--- src/rtl/mem_arbiter_if.sv ---
// rtl/mem_arbiter_if.sv - pipeline and RAM signal bundle for the shared memory arbiter
interface mem_arbiter_if;
    // fetch side
    logic        if_req;
    logic [15:0] if_addr;
    logic        if_flush;
    logic        imem_r;
    logic [15:0] instr;
    // MEM stage side
    logic        mem_req;
    logic [1:0]  mem_we;
    logic [15:0] mem_addr;
    logic [15:0] mem_wdata;
    logic        dmem_r;
    logic [15:0] dmem_rdata;
    logic        mem_stall;
    // RAM side
    logic        ram_en;
    logic [1:0]  ram_we;
    logic [15:0] ram_addr;
    logic [15:0] ram_wdata;
    logic [15:0] ram_rdata;

    // arbiter view
    modport slave (
        input  if_req, if_addr, if_flush,
        input  mem_req, mem_we, mem_addr, mem_wdata,
        input  ram_rdata,
        output imem_r, instr,
        output dmem_r, dmem_rdata, mem_stall,
        output ram_en, ram_we, ram_addr, ram_wdata
    );

    // pipeline / RAM model view
    modport master (
        output if_req, if_addr, if_flush,
        output mem_req, mem_we, mem_addr, mem_wdata,
        output ram_rdata,
        input  imem_r, instr,
        input  dmem_r, dmem_rdata, mem_stall,
        input  ram_en, ram_we, ram_addr, ram_wdata
    );
endinterface

--- src/rtl/mem_arbiter.sv ---
// rtl/mem_arbiter.sv - fixed-priority arbiter sharing one multi-cycle RAM between fetch and MEM
module mem_arbiter #(
    parameter int MEM_LATENCY = 5,
    parameter int CNT_W       = 3
) (
    input  logic          clk,
    input  logic          reset,
    mem_arbiter_if.slave  bus
);

    typedef enum logic [1:0] {
        IDLE     = 2'd0,
        IF_BUSY  = 2'd1,
        MEM_BUSY = 2'd2
    } state_t;

    localparam logic [CNT_W-1:0] CNT_INIT = CNT_W'(MEM_LATENCY - 1);

    state_t           state;
    state_t           state_next;
    logic [CNT_W-1:0] cnt;
    logic [1:0]       we_q;
    logic             grant_mem;
    logic             grant_if;
    logic             last;

    assign last = (cnt == '0);

    // next-state: MEM has fixed priority in IDLE; flush only cancels fetch accesses
    always_comb begin
        state_next = state;
        grant_mem  = 1'b0;
        grant_if   = 1'b0;
        case (state)
            IDLE: begin
                if (bus.mem_req) begin
                    grant_mem  = 1'b1;
                    state_next = MEM_BUSY;
                end else if (bus.if_req && !bus.if_flush) begin
                    grant_if   = 1'b1;
                    state_next = IF_BUSY;
                end
            end
            IF_BUSY: begin
                if (bus.if_flush || last) begin
                    state_next = IDLE;
                end
            end
            MEM_BUSY: begin
                if (last) begin
                    state_next = IDLE;
                end
            end
            default: state_next = IDLE;
        endcase
    end

    // state register
    always_ff @(posedge clk or posedge reset) begin
        if (reset) begin
            state <= IDLE;
        end else begin
            state <= state_next;
        end
    end

    // latency counter: loaded on grant, counts down to the ready cycle
    always_ff @(posedge clk or posedge reset) begin
        if (reset) begin
            cnt <= '0;
        end else if (grant_mem || grant_if) begin
            cnt <= CNT_INIT;
        end else if (state_next == IDLE) begin
            cnt <= '0;
        end else if (!last) begin
            cnt <= cnt - 1'b1;
        end
    end

    // access registers: captured at the grant edge and held for the whole access
    always_ff @(posedge clk or posedge reset) begin
        if (reset) begin
            bus.ram_addr  <= '0;
            bus.ram_wdata <= '0;
            we_q          <= '0;
        end else if (grant_mem) begin
            bus.ram_addr  <= bus.mem_addr;
            bus.ram_wdata <= bus.mem_wdata;
            we_q          <= bus.mem_we;
        end else if (grant_if) begin
            bus.ram_addr  <= bus.if_addr;
            bus.ram_wdata <= '0;
            we_q          <= '0;
        end
    end

    // outputs decoded from state; reset clears state so they drop asynchronously
    always_comb begin
        bus.ram_en     = (state != IDLE);
        bus.ram_we     = (state == MEM_BUSY) ? we_q : 2'b00;
        bus.imem_r     = (state == IF_BUSY) && last && !bus.if_flush;
        bus.dmem_r     = (state == MEM_BUSY) && last;
        bus.instr      = bus.imem_r ? bus.ram_rdata : 16'h0000;
        bus.dmem_rdata = (bus.dmem_r && (we_q == 2'b00)) ? bus.ram_rdata : 16'h0000;
        bus.mem_stall  = bus.mem_req && !bus.dmem_r && !reset;
    end

endmodule

--- src/flat_wrapper.sv ---
// flat-port wrapper written by rule: the top's interface ports become plain ports
module mem_arbiter_flat 
#(
    parameter int MEM_LATENCY = 5,
    parameter int CNT_W       = 3
)
  (clk, reset, bus_if_req, bus_if_addr, bus_if_flush, bus_mem_req, bus_mem_we, bus_mem_addr, bus_mem_wdata, bus_ram_rdata, bus_imem_r, bus_instr, bus_dmem_r, bus_dmem_rdata, bus_mem_stall, bus_ram_en, bus_ram_we, bus_ram_addr, bus_ram_wdata);
  mem_arbiter_if bus_i ();
  input  logic clk;
  input  logic reset;
  input wire logic [$bits(bus_i.if_req)-1:0] bus_if_req;
  input wire logic [$bits(bus_i.if_addr)-1:0] bus_if_addr;
  input wire logic [$bits(bus_i.if_flush)-1:0] bus_if_flush;
  input wire logic [$bits(bus_i.mem_req)-1:0] bus_mem_req;
  input wire logic [$bits(bus_i.mem_we)-1:0] bus_mem_we;
  input wire logic [$bits(bus_i.mem_addr)-1:0] bus_mem_addr;
  input wire logic [$bits(bus_i.mem_wdata)-1:0] bus_mem_wdata;
  input wire logic [$bits(bus_i.ram_rdata)-1:0] bus_ram_rdata;
  output wire logic [$bits(bus_i.imem_r)-1:0] bus_imem_r;
  output wire logic [$bits(bus_i.instr)-1:0] bus_instr;
  output wire logic [$bits(bus_i.dmem_r)-1:0] bus_dmem_r;
  output wire logic [$bits(bus_i.dmem_rdata)-1:0] bus_dmem_rdata;
  output wire logic [$bits(bus_i.mem_stall)-1:0] bus_mem_stall;
  output wire logic [$bits(bus_i.ram_en)-1:0] bus_ram_en;
  output wire logic [$bits(bus_i.ram_we)-1:0] bus_ram_we;
  output wire logic [$bits(bus_i.ram_addr)-1:0] bus_ram_addr;
  output wire logic [$bits(bus_i.ram_wdata)-1:0] bus_ram_wdata;
  assign bus_i.if_req = bus_if_req;
  assign bus_i.if_addr = bus_if_addr;
  assign bus_i.if_flush = bus_if_flush;
  assign bus_i.mem_req = bus_mem_req;
  assign bus_i.mem_we = bus_mem_we;
  assign bus_i.mem_addr = bus_mem_addr;
  assign bus_i.mem_wdata = bus_mem_wdata;
  assign bus_i.ram_rdata = bus_ram_rdata;
  assign bus_imem_r = bus_i.imem_r;
  assign bus_instr = bus_i.instr;
  assign bus_dmem_r = bus_i.dmem_r;
  assign bus_dmem_rdata = bus_i.dmem_rdata;
  assign bus_mem_stall = bus_i.mem_stall;
  assign bus_ram_en = bus_i.ram_en;
  assign bus_ram_we = bus_i.ram_we;
  assign bus_ram_addr = bus_i.ram_addr;
  assign bus_ram_wdata = bus_i.ram_wdata;
  mem_arbiter #(.MEM_LATENCY(MEM_LATENCY), .CNT_W(CNT_W)) u_core (.clk(clk), .reset(reset), .bus(bus_i));
endmodule
--- config.mk ---
export PLATFORM = asap7
export DESIGN_NAME = mem_arbiter_flat
export DESIGN_NICKNAME = d
export VERILOG_FILES = /design/src/rtl/mem_arbiter_if.sv /design/src/rtl/mem_arbiter.sv /design/src/flat_wrapper.sv
export SDC_FILE = /design/constraint.sdc
export NUM_CORES = 1
export LEC_CHECK = 0
export ABC_AREA = 1
export BUFFER_PORTS_ARGS = -buffer_cell BUFx3_ASAP7_75t_R
export CORE_UTILIZATION = 40
export CORNER = WC
export DETAILED_ROUTE_END_ITERATION = 8
export PLACE_DENSITY = 0.84
export REMOVE_ABC_BUFFERS = 1
export SYNTH_ARGS = -nofsm -noshare
export SYNTH_HDL_FRONTEND = slang
export SYNTH_SLANG_ARGS = --single-unit
--- constraint.sdc ---
# times in ps, capacitances in fF
create_clock -name clk -period 360 [get_ports clk]
set_clock_uncertainty 10 [all_clocks]
set_input_delay 0 -clock clk [delete_from_list [all_inputs] [get_ports clk]]
set_output_delay 0 -clock clk [all_outputs]
set_load 10 [all_outputs]
* Yosys cells after proc, flatten, opt, wreduce, memory -nomap -nowiden
Index checks and enable logic that the tools add are counted.
Cells by class: reduce and logical (&&, ||, !) cells 18, equality and inequality tests 3, muxes and demuxes 22, $add $sub $neg 1
Operators with widths (count):
- 16-bit 2-to-1 mux | 6
- 2-bit 2-to-1 mux | 7
- 3-bit 2-to-1 mux | 3
- 1-bit logical AND | 7
- 2-bit zero test | 3
- 2-bit one-hot mux with 3 select lines | 1
- 1-bit 2-to-1 mux | 5
- 2-bit nonzero test | 2
- 1-bit zero test | 3
- 3-bit zero test | 1
- 3-bit inequality test (second input constant) | 1
- 3-bit by 1-bit subtractor with 3-bit output (second input constant) | 1
- 2-bit by 1-bit == test with 1-bit output (second input constant) | 1
- 2-bit == test (second input constant) | 1
- 1-bit logical OR | 2
Storage, ports and cells: output and inout bits 70, register bits after elaboration 39

* Logic depth before layout (Yosys ltp)
Gate-level depths: netlist (run 1).
depth in word-level cells 8, mapped depth 6

* Worst setup path after synthesis (run 1)
Ideal clock, no wire load.
kind register to output, from register u_core.state[1], to output port bus_dmem_rdata[10], data required time 350.0 ps, path buffers 1, arrival time 393.6 ps, stages on the path, launching flop included 6, path slack -43.6 ps, cell sequence DFFASRHQNx1 > INVx3 > NAND2x1 > NOR2x2 > BUFx4f > AND4x1
Between the ends: cells in the longest elaborated chain, start to end 4
Ends and longest elaborated chain:
- start, declared | RTL line mem_arbiter.sv:19 | state_t state;
- start signal, assigned | RTL line mem_arbiter.sv:63 | state <= state_next;
- 2-bit == test | RTL line mem_arbiter.sv:102 | bus.dmem_r = (state == MEM_BUSY) && last;
- 1-bit logical AND | RTL line mem_arbiter.sv:102
- named net bus_dmem_r | RTL line flat_wrapper.sv:21 | output wire logic [$bits(bus_i.dmem_r)-1:0] bus_dmem_r;
- 1-bit logical AND | RTL line mem_arbiter.sv:104 | bus.dmem_rdata = (bus.dmem_r && (we_q == 2'b00)) ? bus.ram_rdata : 16'h0000;
- 16-bit 2-to-1 mux | RTL line mem_arbiter.sv:104
- end, declared | RTL line flat_wrapper.sv:22 | output wire logic [$bits(bus_i.dmem_rdata)-1:0] bus_dmem_rdata;
The timed path passes the listed nets, and every way through them passes these cells.

* Worst setup path in the final report (run 1)
from register u_core.cnt[0], to output port bus_dmem_rdata[0]
Between the ends: cells in the longest elaborated chain, start to end 4
Ends and longest elaborated chain:
- start, declared | RTL line mem_arbiter.sv:21 | logic [CNT_W-1:0] cnt;
- start signal, assigned | RTL line mem_arbiter.sv:76 | cnt <= cnt - 1'b1;
- 3-bit zero test | RTL line mem_arbiter.sv:27 | assign last = (cnt == '0);
- 1-bit logical AND | RTL line mem_arbiter.sv:102
- 1-bit logical AND | RTL line mem_arbiter.sv:104
- 16-bit 2-to-1 mux | RTL line mem_arbiter.sv:104
Every way passes these cells.

==> results of run 1 <==
[power by group]
group / internal [mW] / total, mW / switching (mW)
logic: 0.231 / 0.627 / 0.395
registers: 0.165 / 0.189 / 0.0239
clock network: 0.0229 / 0.0591 / 0.0362
total: 0.419 / 0.875 / 0.455
[stage by stage]
| stage | instances | worst slack (ps) | setup TNS (ps) | util |
|---|---|---|---|---|
| floorplan | 272 | -152.0 | -4741 | - |
| global placement | 491 | 16.30 | 0 | 0.6070 |
| detailed placement | 491 | 9.582 | 0 | 0.6070 |
| CTS | 619 | -40.83 | -1333 | 0.7608 |
| global route | 681 | -66.65 | -3527 | 0.8245 |
| finish | 681 | -49.14 | -2414 | 0.8245 |
[repair_timing]
item	4_1_cts	5_1_grt
hold endpoints to repair	78	34
cloned	4	7
hold buffers	104	49
setup endpoints to repair	37	63
gates resized for setup	88	16
pin swaps	7	10
setup buffers	12	6
[kinds of logic after synthesis]
logic type / synth area share
xor+xnor: 0.004812
buf+inv: 0.1168
flops: 0.4436
compound gates: 0.1916
simple gates: 0.2419
other cells: 0.001312
[worst max-delay path: stages (launching register included)]
cell	delay (ps)
DFFASRHQNx1	117
NAND3x2	32
BUFx6f	35
NOR2x2	30
AND4x1	61
BUFx6f	42
[synthesized netlist by cell type]
master	number
OA211x2	1
NAND3x1	1
NOR2x1	21
NOR3x2	1
INVx2	2
BUFx4f	1
OAI21x1	20
BUFx2	12
AO22x1	18
AOI21x1	3
NAND2x2	1
DFFASRHQNx1	39
XOR2x2	1
AND4x1	16
AND2x2	4
NOR2x2	2
NAND3x2	1
INVx1	52
NAND2x1	19
TIEHIx1	1
AND3x1	16
BUFx3	5
AO21x1	14
INVx3	1
[state kept, by name (all words and copies together), names as in the netlist]
| signal | count |
|---|---|
| u_core.cnt | 3 |
| u_core.bus.ram_wdata | 16 |
| u_core.bus.ram_addr | 16 |
| u_core.state | 2 |
| u_core.we_q | 2 |
[final cells by class]
type,instances,area share
timing repair buffer,333,0.4507
tie,39,0.02560
inverter,55,0.03741
sequential,39,0.2218
clock buffer,6,0.008532
multi-input combinational,141,0.2245
clock inverter,2,0.002625
tap,66,0.02888
[worst paths after layout]
check	start	to	slack (ps)	cells after the start
worst max-delay path	u_core.cnt[0]$_DFF_PP0_	bus_dmem_rdata[0]	-49	5
worst max register to register	u_core.state[0]$_DFF_PP0_	u_core.cnt[1]$_DFF_PP0_	-47	8
min in group asynchronous	reset	u_core.cnt[1]$_DFF_PP0_	14	4
worst min register to register	u_core.bus.ram_wdata[4]$_DFFE_PP0P_	u_core.bus.ram_wdata[4]$_DFFE_PP0P_	89	2
max in group asynchronous	reset	u_core.we_q[0]$_DFFE_PP0P_	258	4
worst min-delay path	bus_if_addr[3]	u_core.bus.ram_addr[3]$_DFFE_PP0P_	2	6
[per-layer routing]
layer	global-route usage	up-vias	share of wire
M3	0.2280	345	0.51
M6	0	0	0
M7	0	-	0
M4	0.04899	65	0.14
M2	0.2036	2043	0.31
M1	-	1492	-
M5	0.02883	0	0.043
==> reports/metrics.yaml, run 1 <==
outcome:
  outcome: "finished with violations"
  violations: "negative setup slack"
synth:
  netlist_instances: 252
  synth.avg_cell_area_um2: 0.1323
  ys_top_cells_by_area: "DFFASRHQNx1 44%, AO22x1 7.1%, OAI21x1 7.0%"
  synth_top_area_share: 0.4436
  ys_warn_count: 1
  ys_seq_area_frac: 0.4436
  synth-seq-cells: 39
  synth_area_leader_cell: "DFFASRHQNx1"
  synthesis.area_um2: 33.33
  ys_types: 24
pwr:
  finalPower_mw: 0.8747
  p_per_area_mw_per_mm2: 13130
  power.static_leakage_nw: 912.4
  ir_drop_mv: 5.294
clocking:
  numCtsBuffers: 5
  clk_pin_slew_worst_paths_ps: 61
  clockRootBuffer: "BUFx2"
  clkSinkCount: 39
  clk_latency_ps: 79
  cts_tree: "built"
  h-tree-depth: 2
  clk_path_buf_depth: 2
timing:
  finalSetupViolCount: 74
  holdWs_ps: 2.332
  period_minus_slack_ps: 409.1
  fmax_mhz: 2444
  setup_slack_ps: -49.14
  slew_headroom: 0.1639
  worst_pin_slew_ps: 267.6
  rsz0062_at_grt: "yes"
  hold_viol_final: 0
  period_share: 1.136
  report.final.slew_viol_count: 0
setup_path:
  path_max_fanout: 8
  critPathKind: "flip-flop to primary output"
  start_kind: "flip-flop"
  critPathArrivalTime_ps: 399
  critPathRequiredTime_ps: 350
  cp-end-kind: "primary output"
grt:
  grt_pass1_wl_um: 1699
  grt_max_degree: 40
  grt_overflow: 0
  grt_pass1_vias: 3569
  grt_usage: 0.1050
route:
  wl_per_cell_um: 1.806
  wl_m2_um: 380
  first_pass_iters: 4
  ant_nets: 0
  m4_length_um: 171
  routed-via-count: 3945
  drt_iter0_drc: 37
  wirelength_um: 1230
  wl_m3_um: 626
  via_per_inst: 5.793
  drc_errors: 0
cells_and_area:
  areaGrowthSynthToFinish_pct: 99.96
  nets: 685
  n_fill_cell: 320
  antenna_cells: 0
  final_cell_mix: "173 x BUFx2, 110 x BUFx3, 52 x BUFx6f"
  multi_input_area_um2: 14.96
  seq_area_um2: 14.78
  final_common_cell: "BUFx2"
  post-route-cell-area_um2: 66.65
  drive_gt1_frac: 0.5837
floorplanning:
  core_um2: 80.83
  die_y_um: 11.13
  std_cell_rows: 33
  io_pins: 141
  die_area_um2: 123.8
  die_w_um: 11.13
  start_util: 0.4123
job:
  drv_cap: 0
place:
  portBuffers: 140
  dpl_cell_area_um2: 49.06
  dp_hpwl_um: 653.3
  place_congestion: 0.5401
min_path:
  worstHoldPathType: "input pin to flip-flop"
Power figures use the tool's default switching activity.
==> run 2, diff against run 1 <==
- BUFFER_PORTS_ARGS: -buffer_cell BUFx3_ASAP7_75t_R -> -buffer_cell BUFx2_ASAP7_75t_R
- CORE_ASPECT_RATIO: not set -> 0.8
- SKIP_CTS_REPAIR_TIMING: not set -> 1
==> run 2 against run 1 <==
  * The flow finishes with violations (negative hold slack, negative setup slack)
  * Final area down 9.3%
  * Sequential share of layout area grew 2.3 points
  * Clock-buffer cell count is 1 higher
  * Critical endpoint is now bus_instr[12]
==> reports/metrics.yaml, run 2 (synthesized netlist as in run 1, its figures left out) <==
pwr:
  p_per_area_mw_per_mm2: 13740  # was 13,130 mW/mm^2
  power.static_leakage_nw: 795.2  # was 912.4 nW
  ir_drop_mv: 5.535  # was 5.294 mV
setup_path:
  cp-end-kind: "primary output"  # unchanged
  critPathRequiredTime_ps: 350  # about the same
  start_kind: "flip-flop"  # unchanged
  critPathKind: "flip-flop to primary output"  # unchanged
  path_max_fanout: 8  # unchanged
  worstReg2RegStart: "u_core.state[0]$_DFF_PP0_"  # unchanged
  critPathArrivalTime_ps: 395  # was 399 ps
  crit_path_start: "u_core.state[0]$_DFF_PP0_"  # was u_core.cnt[0]$_DFF_PP0_
route:
  drc_errors: 0  # unchanged
  drt_iter0_drc: 43  # was 37
  wirelength_um: 1121  # was 1230 um
  wl_per_cell_um: 1.820  # was 1.806 um
  routed-via-count: 3594  # was 3,945
  ant_nets: 0  # unchanged
  via_per_inst: 5.834  # was 5.793
  first_pass_iters: 3  # was 4
cells_and_area:
  largest_registers: "u_core.bus.ram_addr: 16 flops, u_core.bus.ram_wdata: 16 flops, u_core.cnt: 3 flops"  # unchanged
  antenna_cells: 0  # unchanged
  final_common_cell: "BUFx2"  # unchanged
  fin_util: 0.7603  # was 0.8245
  final_cell_mix: "227 x BUFx2, 51 x INVx1, 46 x BUFx6f"  # was 173 x BUFx2, 110 x BUFx3, 52 x BUFx6f
  areaGrowthSynthToFinish_pct: 81.32  # was 99.96%
  drive_gt1_frac: 0.5448  # was 0.5837
  nets: 629  # was 685
timing:
  period_share: 1.126  # was 1.136
  hold_viol_final: 54  # was 0
  slew_headroom: 0.2059  # was 0.1639
  finalSetupViolCount: 66  # was 74
  fmax_mhz: 2467  # was 2444 MHz
  period_minus_slack_ps: 405.4  # was 409.1 ps
  holdWs_ps: -16.32  # was 2.332 ps
  worst_pin_slew_ps: 254.1  # was 267.6 ps
  rsz0062_at_grt: "yes"  # unchanged
  setup-tns-final_ps: -1660  # was -2414 ps
  report.final.slew_viol_count: 0  # unchanged
  setup_slack_ps: -45.37  # was -49.14 ps
min_path:
  worstHoldPathType: "input pin to flip-flop"  # unchanged
  worstHoldStart: "bus_mem_wdata[8]"  # was bus_if_addr[3]
outcome:
  violations: "negative hold slack, negative setup slack"  # was negative setup slack
  outcome: "finished with violations"  # unchanged
floorplanning:
  die_y_um: 10.16  # was 11.13 um
  die_w_um: 12.21  # was 11.13 um
  core_um2: 79.49  # was 80.83 um^2
  start_util: 0.4193  # was 0.4123
  die_area_um2: 124.1  # was 123.8 um^2
  io_pins: 141  # unchanged
  std_cell_rows: 29  # was 33
clocking:
  clkSinkCount: 39  # unchanged
  clockRootBuffer: "BUFx2"  # unchanged
  clk_pin_slew_worst_paths_ps: 55  # was 61 ps
  clk_latency_ps: 79  # about the same
  numCtsBuffers: 5  # unchanged
  clk_path_buf_depth: 2  # unchanged
  cts_tree: "built"  # unchanged
  h-tree-depth: 2  # unchanged
grt:
  grt_pass1_vias: 2883  # was 3,569
  grt_usage: 0.08141  # was 0.1050
  grt_pass1_wl_um: 1313  # was 1699 um
  grt_max_degree: 40  # unchanged
  grt_overflow: 0  # unchanged
place:
  portBuffers: 140  # unchanged
  place_congestion: 0.5304  # was 0.5401
  dp_hpwl_um: 688.1  # was 653.3 um
job:
  drv_cap: 0  # unchanged
run 2: report_power, final:
group | switching [mW] | total (mW) | internal [mW]
Sequential | 0.0195 | 0.185 | 0.165
Combinational | 0.392 | 0.587 | 0.194
Clock | 0.0309 | 0.0585 | 0.0275
run 2: metrics by stage:
step	std cells	cell area [um^2]	power [mW]	setup slack, ps
global route	616	60.43	0.8537	-56.04
finish	616	60.43	0.8305	-45.37
CTS	495	48.07	0.7479	-79.24
detailed placement	488	47.33	0.6908	15.35
floorplan	272	33.56	0.5776	-152.0
global placement	488	47.33	0.6845	19.65
run 2: path summary, 6_finish.rpt:
kind,end,slack (ps),cells after the start
max in group asynchronous,u_core.bus.ram_addr[14]$_DFFE_PP0P_,282,3
hold reg to reg,u_core.bus.ram_wdata[14]$_DFFE_PP0P_,89,2
setup reg to reg,u_core.bus.ram_addr[14]$_DFFE_PP0P_,-26,6
setup / recovery,bus_instr[12],-45,5
min in group asynchronous,u_core.we_q[1]$_DFFE_PP0P_,-5,3
hold / removal,u_core.bus.ram_wdata[8]$_DFFE_PP0P_,-16,4
run 2: area by class of cell:
cell class / count / area, um^2
sequential: 39 / 14.78
multi-input combinational: 141 / 15.08
timing repair buffer: 277 / 23.94
fill: 346 / 19.06
tie: 39 / 1.706
tap: 58 / 1.691
inverter: 55 / 2.493
clock buffer: 7 / 0.7436
run 2: critical path, cell delays in order, from the launching register on:
cell	delay, ps
DFFASRHQNx1	123
BUFx3	46
NOR3x2	26
BUFx6f	36
AND3x1	45
BUFx6f	39
run 2: per-layer routing:
layer | wire (um) | part of all wire | global-route usage | vias to the layer above
M1 | - | - | - | 1379
M2 | 357 | 0.32 | 0.1747 | 1871
M3 | 592 | 0.53 | 0.1468 | 284
M4 | 133 | 0.12 | 0.05588 | 60
M5 | 39 | 0.035 | 0.02453 | 0
M6 | 0 | 0 | 0 | 0
M7 | 0 | 0 | 0 | -
